`src/rtl/fpu_pkg.sv`:
```
// ============================================================================
// fpu_pkg : shared types and constants for the FPU sharing arbiter
// Rev 1.0
// ============================================================================
`default_nettype none

package fpu_pkg;

  typedef enum logic [1:0] {
    ST_IDLE  = 2'd0,
    ST_ISSUE = 2'd1,
    ST_WAIT  = 2'd2,
    ST_RESP  = 2'd3
  } state_e;

  typedef enum logic [1:0] {
    OP_ADD = 2'd0,
    OP_SUB = 2'd1
  } fpu_op_e;

  localparam logic [31:0] c_nan_val = 32'h7FC0_0000;

endpackage

`default_nettype wire

```
`src/rtl/fpu_arbiter_rr_arbiter2.sv`:
```
// ============================================================================
// rr_arbiter2 : two-way round-robin winner select, purely combinational
// Rev 1.0
// ============================================================================
`default_nettype none

module rr_arbiter2 (
  input  logic [1:0] valid_i,
  input  logic       rr_last_i,
  output logic [1:0] grant_o
);

  always_comb begin
    grant_o = 2'b00;
    case (valid_i)
      2'b01:   grant_o = 2'b01;
      2'b10:   grant_o = 2'b10;
      // on a tie the requester that was not served last wins
      2'b11:   grant_o = rr_last_i ? 2'b01 : 2'b10;
      default: grant_o = 2'b00;
    endcase
  end

endmodule

`default_nettype wire

```
`src/rtl/fpu_arbiter.sv`:
```
// ============================================================================
// fpu_arbiter : shares one multi-cycle FPU between two requesters
// Rev 1.0
// ============================================================================
`default_nettype none

module fpu_arbiter
  import fpu_pkg::*;
#(
  parameter int               WIDTH          = 32,
  parameter int               TIMEOUT_CYCLES = 64,
  parameter logic [WIDTH-1:0] NAN_VAL        = WIDTH'(c_nan_val)
) (
  input  logic             clk,
  input  logic             rst,
  input  logic             req0_valid,
  output logic             req0_ready,
  input  logic [WIDTH-1:0] req0_a,
  input  logic [WIDTH-1:0] req0_b,
  input  logic [1:0]       req0_op,
  output logic             rsp0_valid,
  input  logic             rsp0_ready,
  output logic [WIDTH-1:0] rsp0_r,
  output logic             rsp0_err,
  input  logic             req1_valid,
  output logic             req1_ready,
  input  logic [WIDTH-1:0] req1_a,
  input  logic [WIDTH-1:0] req1_b,
  input  logic [1:0]       req1_op,
  output logic             rsp1_valid,
  input  logic             rsp1_ready,
  output logic [WIDTH-1:0] rsp1_r,
  output logic             rsp1_err,
  output logic [WIDTH-1:0] fpu_a,
  output logic [WIDTH-1:0] fpu_b,
  output logic [1:0]       fpu_op,
  output logic             fpu_start,
  output logic             fpu_clr,
  input  logic             fpu_done,
  input  logic [WIDTH-1:0] fpu_r,
  output logic             busy,
  output logic [7:0]       timeout_cnt
);

  localparam logic [7:0] c_wait_last = 8'(TIMEOUT_CYCLES - 1);

  state_e                 state_q, state_d;
  logic                   owner_q, owner_d;
  logic                   rr_last_q, rr_last_d;
  logic [7:0]             wcnt_q, wcnt_d;
  logic [7:0]             tcnt_q, tcnt_d;
  logic [WIDTH-1:0]       a_q, a_d, b_q, b_d;
  logic [1:0]             op_q, op_d;
  logic [1:0]             rsp_valid_q, rsp_valid_d;
  logic [1:0]             rsp_err_q, rsp_err_d;
  logic [1:0][WIDTH-1:0]  rsp_r_q, rsp_r_d;

  logic [1:0] w_req_valid;
  logic [1:0] w_grant;
  logic [1:0] w_rsp_ready;

  assign w_req_valid = {req1_valid, req0_valid};
  assign w_rsp_ready = {rsp1_ready, rsp0_ready};

  rr_arbiter2 u_rr (
    .valid_i   (w_req_valid),
    .rr_last_i (rr_last_q),
    .grant_o   (w_grant)
  );

  assign {req1_ready, req0_ready} = (state_q == ST_IDLE) ? w_grant : 2'b00;

  always_comb begin
    state_d     = state_q;
    owner_d     = owner_q;
    rr_last_d   = rr_last_q;
    wcnt_d      = wcnt_q;
    tcnt_d      = tcnt_q;
    a_d         = a_q;
    b_d         = b_q;
    op_d        = op_q;
    rsp_valid_d = rsp_valid_q;
    rsp_err_d   = rsp_err_q;
    rsp_r_d     = rsp_r_q;
    fpu_clr     = 1'b0;

    case (state_q)
      ST_IDLE: begin
        if (|w_grant) begin
          owner_d = w_grant[1];
          a_d     = w_grant[1] ? req1_a  : req0_a;
          b_d     = w_grant[1] ? req1_b  : req0_b;
          op_d    = w_grant[1] ? req1_op : req0_op;
          state_d = ST_ISSUE;
        end
      end
      ST_ISSUE: begin
        wcnt_d  = 8'd0;
        state_d = ST_WAIT;
      end
      ST_WAIT: begin
        // a completion on the final watchdog cycle still counts as success
        if (fpu_done) begin
          rsp_r_d[owner_q]     = fpu_r;
          rsp_err_d[owner_q]   = 1'b0;
          rsp_valid_d[owner_q] = 1'b1;
          state_d              = ST_RESP;
        end else if (wcnt_q == c_wait_last) begin
          fpu_clr              = 1'b1;
          rsp_r_d[owner_q]     = NAN_VAL;
          rsp_err_d[owner_q]   = 1'b1;
          rsp_valid_d[owner_q] = 1'b1;
          if (tcnt_q != 8'hFF) begin
            tcnt_d = tcnt_q + 8'd1;
          end
          state_d              = ST_RESP;
        end else begin
          wcnt_d = wcnt_q + 8'd1;
        end
      end
      ST_RESP: begin
        // result is cleared too so an idle port always reads as all-zero
        if (w_rsp_ready[owner_q]) begin
          rsp_r_d[owner_q]     = '0;
          rsp_err_d[owner_q]   = 1'b0;
          rsp_valid_d[owner_q] = 1'b0;
          rr_last_d            = owner_q;
          state_d              = ST_IDLE;
        end
      end
      default: state_d = ST_IDLE;
    endcase
  end

  always_ff @(posedge clk) begin
    if (rst) begin
      state_q     <= ST_IDLE;
      owner_q     <= 1'b0;
      rr_last_q   <= 1'b1;
      wcnt_q      <= 8'd0;
      tcnt_q      <= 8'd0;
      a_q         <= '0;
      b_q         <= '0;
      op_q        <= 2'b00;
      rsp_valid_q <= 2'b00;
      rsp_err_q   <= 2'b00;
      rsp_r_q     <= '0;
    end else begin
      state_q     <= state_d;
      owner_q     <= owner_d;
      rr_last_q   <= rr_last_d;
      wcnt_q      <= wcnt_d;
      tcnt_q      <= tcnt_d;
      a_q         <= a_d;
      b_q         <= b_d;
      op_q        <= op_d;
      rsp_valid_q <= rsp_valid_d;
      rsp_err_q   <= rsp_err_d;
      rsp_r_q     <= rsp_r_d;
    end
  end

  assign fpu_a       = a_q;
  assign fpu_b       = b_q;
  assign fpu_op      = op_q;
  assign fpu_start   = (state_q == ST_ISSUE);
  assign busy        = (state_q != ST_IDLE);
  assign timeout_cnt = tcnt_q;
  assign rsp0_valid  = rsp_valid_q[0];
  assign rsp0_err    = rsp_err_q[0];
  assign rsp0_r      = rsp_r_q[0];
  assign rsp1_valid  = rsp_valid_q[1];
  assign rsp1_err    = rsp_err_q[1];
  assign rsp1_r      = rsp_r_q[1];

endmodule

`default_nettype wire
```
`config.mk`:
```
export PLATFORM = ihp-sg13g2
export DESIGN_NAME = fpu_arbiter
export DESIGN_NICKNAME = d
export VERILOG_FILES = /design/src/rtl/fpu_pkg.sv /design/src/rtl/fpu_arbiter_rr_arbiter2.sv /design/src/rtl/fpu_arbiter.sv
export SDC_FILE = /design/constraint.sdc
export NUM_CORES = 1
export LEC_CHECK = 0
export BUFFER_PORTS_ARGS = -buffer_cell sg13g2_buf_2
export CORE_MARGIN = 24
export CORE_UTILIZATION = 45
export DETAILED_ROUTE_END_ITERATION = 12
export PLACE_DENSITY = 0.71
export SLEW_MARGIN = 25
export SYNTH_ARGS = -nofsm -noshare
export SYNTH_HDL_FRONTEND = slang
export SYNTH_SLANG_ARGS = --single-unit
export TNS_END_PERCENT = 5
```
`constraint.sdc`:
```
create_clock -name clk -period 1.65 [get_ports clk]
set_input_delay 0.2475 -clock clk [delete_from_list [all_inputs] [get_ports clk]]
set_output_delay 0.2475 -clock clk [all_outputs]
set_load 0.05 [all_outputs]
```
# Word level (Yosys, flattened, before mapping)
# Cells that the tools add are included.
# W data, S select, Z words.
[totals] regBits=154 latch_bits=0 ram_bits=0 rom_bits=0 in_bits=171 output_inout_bits=147 wordCells=88 memories=0
[op_classes] n_addsub=2 n_mul=0 n_div=0 order_cmp=2 eq_ne=13 n_shift=0 muxes=36 n_bitwise=11 n_reduce_logical=12
[op_table] cell="$mux W64" count=3
[op_table] cell="$pmux W64 S2" count=1
[op_table] cell="$mux W32" count=3
[op_table] cell="$and A64 B64 Y64" count=1
[op_table] cell="$bwmux W64" count=1
[op_table] cell="$not A64 Y64" count=1
[op_table] cell="$and A46 B46 Y46" count=1
[op_table] cell="$not A46 Y46" count=1
[op_table] cell="$demux W32 S1" count=1
[op_table] cell="$mux W2" count=13
[op_table] cell="$or A18 B18 Y18" count=1
[op_table] cell="$add A8 B1 Y8 const B" count=2
[op_table] cell="$mux W8" count=2
[op_table] cell="$pmux W8 S2" count=1
[op_table] cell="$reduce_and A3 Y1" count=3
[op_table] cell="$eq A2 B2 Y1 const B" count=4
[op_table] cell="$eq A8 B6 Y1 const B" count=1
[op_table] cell="$ne A8 B8 Y1 const B" count=1
[op_table] cell="$pmux W2 S2" count=2
[op_table] cell="$pmux W2 S4" count=1
[op_table] cell="$mux W1" count=6
[op_table] cell="$ne A2 B2 Y1 const B" count=3
[op_table] cell="$pmux W2 S3" count=1
[op_table] cell="$reduce_bool A2 Y1" count=3
[op_table] cell="15 further kinds" count=19

# Longest topological paths before layout
# Gate-level depths: netlist of the first run.
[depth] word_depth=9 depth_mapped=8 mapped_depth_nobuf=4

# Modules after synthesis
# From an unflattened synthesis of the first run, not the netlist that was laid out.
[unflattened] cells_unflattened=864 area_unflattened_um2=14406.3
[by_module_without_submodules] mod="fpu_arbiter" n_inst=1 cells_per_inst=860 area_per_inst_um2=14373.6 seq_area_each_um2=7544.3
[by_module_without_submodules] mod="rr_arbiter2" n_inst=1 cells_per_inst=4 area_per_inst_um2=32.7 seq_area_each_um2=0.0

# Least setup slack after synthesis of the first run
# No wires, ideal clock.
[synth_timing] path_kind="input to output" start="input fpu_done" end="output fpu_clr" t_arrival_ps=1112 required_ps=1402 slack_ps=290 cell_stages=5 path_cell_list="buf_4 > nor2_1 > nand2_1 > buf_4 > nor3_1"
[synth_between] elab_chain_cells=2
[synth_rtl] element="start: declaration" line_no="fpu_arbiter.sv:39" rtl="input logic fpu_done,"
[synth_rtl] element="$mux W1" line_no="fpu_arbiter.sv:103" rtl="if (fpu_done) begin"
[synth_rtl] element="$mux W1" line_no="fpu_arbiter.sv:87" rtl="case (state_q)"
[synth_rtl] element="end: declaration" line_no="fpu_arbiter.sv:38" rtl="output logic fpu_clr,"
# Every way passes these cells.

# Worst setup path in the final report of the first run
[layout_timing] start="register state_q[1]" end="output fpu_clr"
[layout_between] elab_chain_cells=2
[layout_rtl] element="start: declaration" line_no="fpu_arbiter.sv:47" rtl="state_e state_q, state_d;"
[layout_rtl] element="start signal: assignment" line_no="fpu_arbiter.sv:149" rtl="state_q <= state_d;"
[layout_rtl] element="$eq A2 B2 Y1" line_no="fpu_arbiter.sv:87"
[layout_rtl] element="$mux W1" line_no="fpu_arbiter.sv:87"
# Every way passes these cells.

==> flow_metrics.env, run 1 <==
export IMPL_antenna_found_initial=0
export IMPL_rr_startpoint="wcnt_q[1]"
export IMPL_htree_levels=5
export IMPL_drt_wirelength_per_cell_um=25.76
export IMPL_drtIter0Drc=479
export IMPL_yosysSeqAreaShare_pct=50.71
export IMPL_fp_coreArea_um2=32230
export IMPL_fin_skew_ns=0.005788
export IMPL_violations="max-fanout violations"
export IMPL_hp_start="fpu_r[14]"
export IMPL_placementRows=47
export IMPL_cts_root_buf="buf_8"
export IMPL_ios=318
export IMPL_dp_slack_ns=0.2573
export IMPL_clk_pin_slew_ns=0.03
export IMPL_maxCapViolations=0
export IMPL_multi_input_area_um2=6015
export IMPL_worstSetupPathType="reg -> out"
export IMPL_die_h_um=229.8
export IMPL_cts_buffer_depth=3
export IMPL_clk_latency_ns=0.36
export IMPL_min_period_over_period_pct=93.13
export IMPL_startpoint_type="flop"
export IMPL_finalMaxSlewViolations=0
export IMPL_cts_tree="built"
export IMPL_drive_gt1_share_pct=25.24
export IMPL_cp_top_family="simple AND/OR/NAND/NOR gates"
export IMPL_endpoint_kind="output pin"
export IMPL_synth_most_common_cell="dfrbpq_1"
export IMPL_critPathMaxStageDelay_ns=0.23
export IMPL_cp_arrival_ns=1.29
export IMPL_synth_distinct_cells=32
export IMPL_route_detailed_drc=0
export IMPL_synth_area_top_cells="dfrbpq_1 51%, nor3_1 8.8%, and3_1 5.9%"
export IMPL_ys_flop_type="dfrbpq_1"
export IMPL_worst_ep_required_time_ns=1.40
export IMPL_peakVddDrop_mv=9.804
export IMPL_fin_crit_ns=1.537
export IMPL_synth_top_cell_area_share_pct=50.71
export IMPL_initial_core_util_pct=46.15
export IMPL_grt_overflow_total=0
export IMPL_setup_tns_ns=0
export IMPL_max_freq_mhz=650.8
export IMPL_first_global_vias=8380
export IMPL_tapCellCount=0
export IMPL_p_leak_nw=852.2
export IMPL_place_gp_congestion=0.5753
export IMPL_seq_area_um2=7544
export IMPL_ys_ff_latch=154
export IMPL_clkSinkCount=154
export IMPL_grt_max_degree=17
export IMPL_grt_pass1_wl_um=58100
export IMPL_status="finished with violations"
export IMPL_grt_usage_pct=9.753
export IMPL_synth_largest_area_cell="dfrbpq_1"
export IMPL_syn_area_um2=14880
export IMPL_io_buffers=317
export IMPL_antennaDiodeCount=0
export IMPL_first_pass_iters=5
export IMPL_cts_buffers=49
export IMPL_finalHoldViolCount=0
export IMPL_die_area_um2=52820
export IMPL_final_nets=1704
export IMPL_area_growth_pct=37.94
export IMPL_die_x_um=229.8
export IMPL_via_per_inst=5.280
export IMPL_slowest_stage="dfrbpq_1"
export IMPL_crit_chain="buf_1 -> nand2_1 -> nor3_2 -> buf_8"
export IMPL_dp_final_hpwl_um=33230
export IMPL_nFillCells=1722
export IMPL_ys_top_cells_by_count="154 x dfrbpq_1, 145 x nor3_1, 114 x nand2_1, 83 x a21oi_1, 83 x o21ai_1"
export IMPL_tightest_slew_ns=0.4770
export IMPL_finalWorstSetupSlack_ns=0.1134
export IMPL_relSlewSlack_pct=80.97
export IMPL_hold_class="in -> reg"
export IMPL_power_density_nw_per_um2=562.9
export IMPL_detail_route_antenna_nets=0
export IMPL_vias=8115
export IMPL_synth_area_per_cell_um2=15.30
export IMPL_rsz0062_at_grt="false"
export IMPL_setup_viol=0
export IMPL_yosysWarningCount=1
export IMPL_wl_um=39600
export IMPL_cp_max_fo=8
export IMPL_drv_fanout=1
export IMPL_postSynthCellCount=972
export IMPL_startpoint="state_q[1]"
export IMPL_cp_num_buf_inv=2
## state kept, by name, indices dropped and copies added, names as in the netlist
register,count
fpu_a,32
fpu_b,32
rsp0_r,32
rsp1_r,32
timeout_cnt,8
wcnt_q,8
fpu_op,2
rsp_err_q,2
rsp_valid_q,2
state_q,2
owner_q,1
rr_last_q,1
## where the power goes
group / switching [mW] / internal [mW]
Sequential: 0.105 / 5.46
Combinational: 1.26 / 0.606
Clock: 1.24 / 2.88
Total: 2.60 / 8.95
## what timing repair did
action	CTS	global route
pin swaps	0	2
endpoints found under the setup margin	1	1
setup buffers	0	1
gates resized for setup	2	2
hold buffers	0	0
## cells in the final DEF (no fill, tap or decap), types with 36 or more instances in the layout
master / synthesis / layout
buf_2: 16 / 325
dfrbpq_1: 154 / 154
tiehi: 1 / 154
nor3_1: 145 / 144
buf_1: 51 / 115
nand2_1: 114 / 114
inv_1: 78 / 84
a21oi_1: 83 / 83
o21ai_1: 83 / 83
nor2_1: 79 / 79
and3_1: 69 / 69
buf_8: 8 / 36
## final timing paths
path | depth (start not counted) | slack (ns) | to
min reg2reg | 2 | 0.29 | rsp0_r[27]
max reg2reg | 6 | 0.28 | rsp0_r[23]
max | 4 | 0.11 | fpu_clr
min | 3 | 0.05 | rsp1_r[14]
## per-stage QoR
stage | power (mW) | util [%] | hold WS, ns | std cells | instance area, um^2
2_1_floorplan | 6.829 | - | 0.2784 | 1125 | 15990
3_3_place_gp | 7.450 | 58.80 | 0.2747 | 1481 | 18950
3_5_place_dp | 7.475 | 58.80 | 0.2814 | 1481 | 18950
4_1_cts | 11.62 | 63.60 | 0.01768 | 1536 | 20500
5_1_grt | 11.98 | 63.66 | 0.01382 | 1537 | 20520
6_report | 11.55 | 63.66 | 0.04667 | 1537 | 20520
## final cells by class
cell class | instances | share of cell area, %
clock inverters | 6 | 0.1592
inverters | 78 | 2.069
clock buffers | 49 | 7.330
flip-flops and latches | 154 | 36.76
tie cells | 154 | 5.446
repair buffers | 445 | 18.92
multi-input cells | 651 | 29.31
## cell families (layout without fill, tap and decap cells)
kind of cell           Yosys count  count (layout)  share of synthesized area [%]
buffers and inverters          166             578                          8.855
other                            1             154                        0.04879
AO/OA/AOI/OAI                  173             173                          10.76
AND/OR/NAND/NOR                469             469                          28.52
multiplexers                     9               9                          1.110
flip-flops                     154             154                          50.71
## per-layer routing
layer,vias to the layer above,global-route usage (%),wire length (um)
Metal5,-,0,0
Metal1,4353,-,-
Metal2,3592,24.73,21240
Metal3,168,15.15,17120
Metal4,2,0.1675,1240
## worst reg2reg max path: cells and delay by family (launching register included)
family,cells,stage delay [ns]
buffers and inverters,2,0.30
AND/OR/NAND/NOR,2,0.32
AO/OA/AOI/OAI,2,0.41
flip-flops,1,0.21
Note: power is estimated with default switching activity, not from simulation.
==> inputs of run 2 (changes only) <==
--- a/config.mk
+++ b/config.mk
@@ -10,6 +10,7 @@
 export CORE_UTILIZATION = 45
 export DETAILED_ROUTE_END_ITERATION = 12
 export PLACE_DENSITY = 0.71
+export REMOVE_ABC_BUFFERS = 1
 export SLEW_MARGIN = 25
 export SYNTH_ARGS = -nofsm -noshare
 export SYNTH_HDL_FRONTEND = slang
==> run 2 against run 1 <==
Against the previous run: the flow still finishes with violations (max-fanout violations); sequential share of layout area down 0.44 points; combinational power grew 4%; wire length rose by 3.8%; largest cell class unchanged.
==> flow_metrics.env, run 2 (synthesized netlist as in run 1, its figures left out) <==
export IMPL_drtIter0Drc=501
export IMPL_antenna_found_initial=0
export IMPL_setup_viol=0
export IMPL_endpoint_kind="output pin"
export IMPL_cp_top_family="simple AND/OR/NAND/NOR gates"
export IMPL_maxCapViolations=0
export IMPL_cp_max_fo=5
export IMPL_power_mw=11.68
export IMPL_peakVddDrop_mv=15.66
export IMPL_setup_tns_ns=0
export IMPL_die_area_um2=52820
export IMPL_grt_pass1_wl_um=60390
export IMPL_die_x_um=229.8
export IMPL_placementRows=47
export IMPL_fin_skew_ns=0.007104
export IMPL_cts_root_buf="buf_8"
export IMPL_max_freq_mhz=655.5
export IMPL_nFillCells=1721
export IMPL_worst_ep_required_time_ns=1.40
export IMPL_globalRoutemetal2Util_pct=26.64
export IMPL_dp_final_hpwl_um=33830
export IMPL_grt_max_degree=17
export IMPL_cts_buffers=49
export IMPL_cp_arrival_ns=1.28
export IMPL_critPathMaxStageDelay_ns=0.20
export IMPL_min_period_over_period_pct=92.45
export IMPL_grt_util_metal3_pct=15.03
export IMPL_cts_tree="built"
export IMPL_first_global_vias=8446
export IMPL_clk_latency_ns=0.37
export IMPL_hold_class="in -> reg"
export IMPL_dp_slack_ns=-0.03330
export IMPL_grt_usage_pct=10.17
export IMPL_drt_wirelength_per_cell_um=26.55
export IMPL_final_common_cell="buf_2"
export IMPL_cp_num_buf_inv=2
export IMPL_vias=8333
export IMPL_clk_pin_slew_ns=0.03
export IMPL_rsz0062_at_grt="false"
export IMPL_place_gp_congestion=0.5615
export IMPL_htree_levels=5
export IMPL_drv_fanout=1
export IMPL_use_metal4_pct=0.3015
export IMPL_fin_crit_ns=1.525
export IMPL_detail_route_antenna_nets=0
export IMPL_area_growth_pct=39.69
export IMPL_finalWorstSetupSlack_ns=0.1245
export IMPL_die_h_um=229.8
export IMPL_tapCellCount=0
export IMPL_first_pass_iters=5
export IMPL_worstSetupPathType="reg -> out"
export IMPL_ios=318
export IMPL_grt_overflow_total=0
export IMPL_relSlewSlack_pct=80.18
export IMPL_wl_um=41090
export IMPL_slowest_stage="dfrbpq_1"
export IMPL_cts_hold_buffers=0
export IMPL_tightest_slew_ns=0.4970
export IMPL_crit_chain="nand4_1 -> buf_2 -> or2_1 -> nor3_2 -> buf_8"
export IMPL_mostFrequentLayoutCells="338 x buf_2, 154 x tiehi, 152 x dfrbpq_1, 144 x nor3_1, 113 x nand2_1"
export IMPL_status="finished with violations"
export IMPL_grt_busiest_layer="Metal2"
export IMPL_io_buffers=317
export IMPL_drive_gt1_share_pct=26.81
export IMPL_final_nets=1715
export IMPL_startpoint_type="flop"
export IMPL_clkSinkCount=154
export IMPL_fp_coreArea_um2=32230
export IMPL_finalHoldViolCount=0
export IMPL_via_per_inst=5.383
export IMPL_p_leak_nw=835.8
export IMPL_cts_buffer_depth=3
export IMPL_initial_core_util_pct=46.15
export IMPL_antennaDiodeCount=0
export IMPL_finalMaxSlewViolations=0
export IMPL_power_density_nw_per_um2=562.0
export IMPL_route_detailed_drc=0
export IMPL_violations="max-fanout violations"
## run 2: cell count changes in the layout (fill, tap and decap cells not counted)
cell / change
dfrbpq_2: +2
dfrbpq_1: -2
buf_1: -12
nor2b_1: -1
buf_2: +13
buf_8: +8
nand2_1: -1
buf_4: +2
nor2b_2: +1
nand2_2: +1
## run 2: worst register-to-register path, stage by stage, from the launching register on
cell and delay (ns):
dfrbpq_1 0.20, nand4_1 0.16, buf_1 0.10, or3_1 0.20, a21oi_2 0.24, buf_1 0.25
o21ai_1 0.12
## run 2: metrics by stage
step	utilization [%]	instances	hold slack (ns)	area, um^2
6_report	64.47	1548	0.04844	20780
5_1_grt	64.47	1548	0.01652	20780
4_1_cts	64.33	1546	0.02097	20740
3_5_place_dp	59.55	1491	0.2749	19190
3_3_place_gp	59.52	1490	0.2709	19190
2_1_floorplan	-	1037	0.2793	15090
## run 2: path summary, 6_finish.rpt
path                            startpoint          to  slack (ns)  cells after the start
worst max-delay path             wcnt_q[2]     fpu_clr        0.12                      5
worst min-delay path             fpu_r[10]  rsp0_r[10]        0.05                      3
worst max register to register   wcnt_q[2]  rsp1_r[16]        0.25                      6
worst min register to register  rsp1_r[25]  rsp1_r[25]        0.28                      2
## run 2: final cells by class
| cell class | instances | area, um^2 | share of cell area, % |
|---|---|---|---|
| clock buffer | 49 | 1504 | 7.238 |
| clock inverter | 6 | 32.66 | 0.1572 |
| inverter | 78 | 424.6 | 2.043 |
| multi-input combinational | 651 | 6022 | 28.98 |
| sequential | 154 | 7548 | 36.32 |
| tie | 154 | 1118 | 5.379 |
| timing repair buffer | 456 | 4131 | 19.88 |
## run 2: routing by layer
layer	wire [um]	vias to the layer above
Metal1	-	4378
Metal2	23120	3785
Metal3	16670	170
Metal4	1300	0
Metal5	0	-
## run 2: power by group
part	switching [mW]	internal, mW	total (mW)
Combinational	1.29	0.660	1.95
Clock	1.28	2.88	4.16
Sequential	0.114	5.46	5.57
## run 2: timing repair
action,4_1_cts,5_1_grt
setup endpoints to repair,2,2
pin swaps,0,2
setup buffers,0,2
endpoints found under the hold margin,0,0
gates resized for setup,1,7
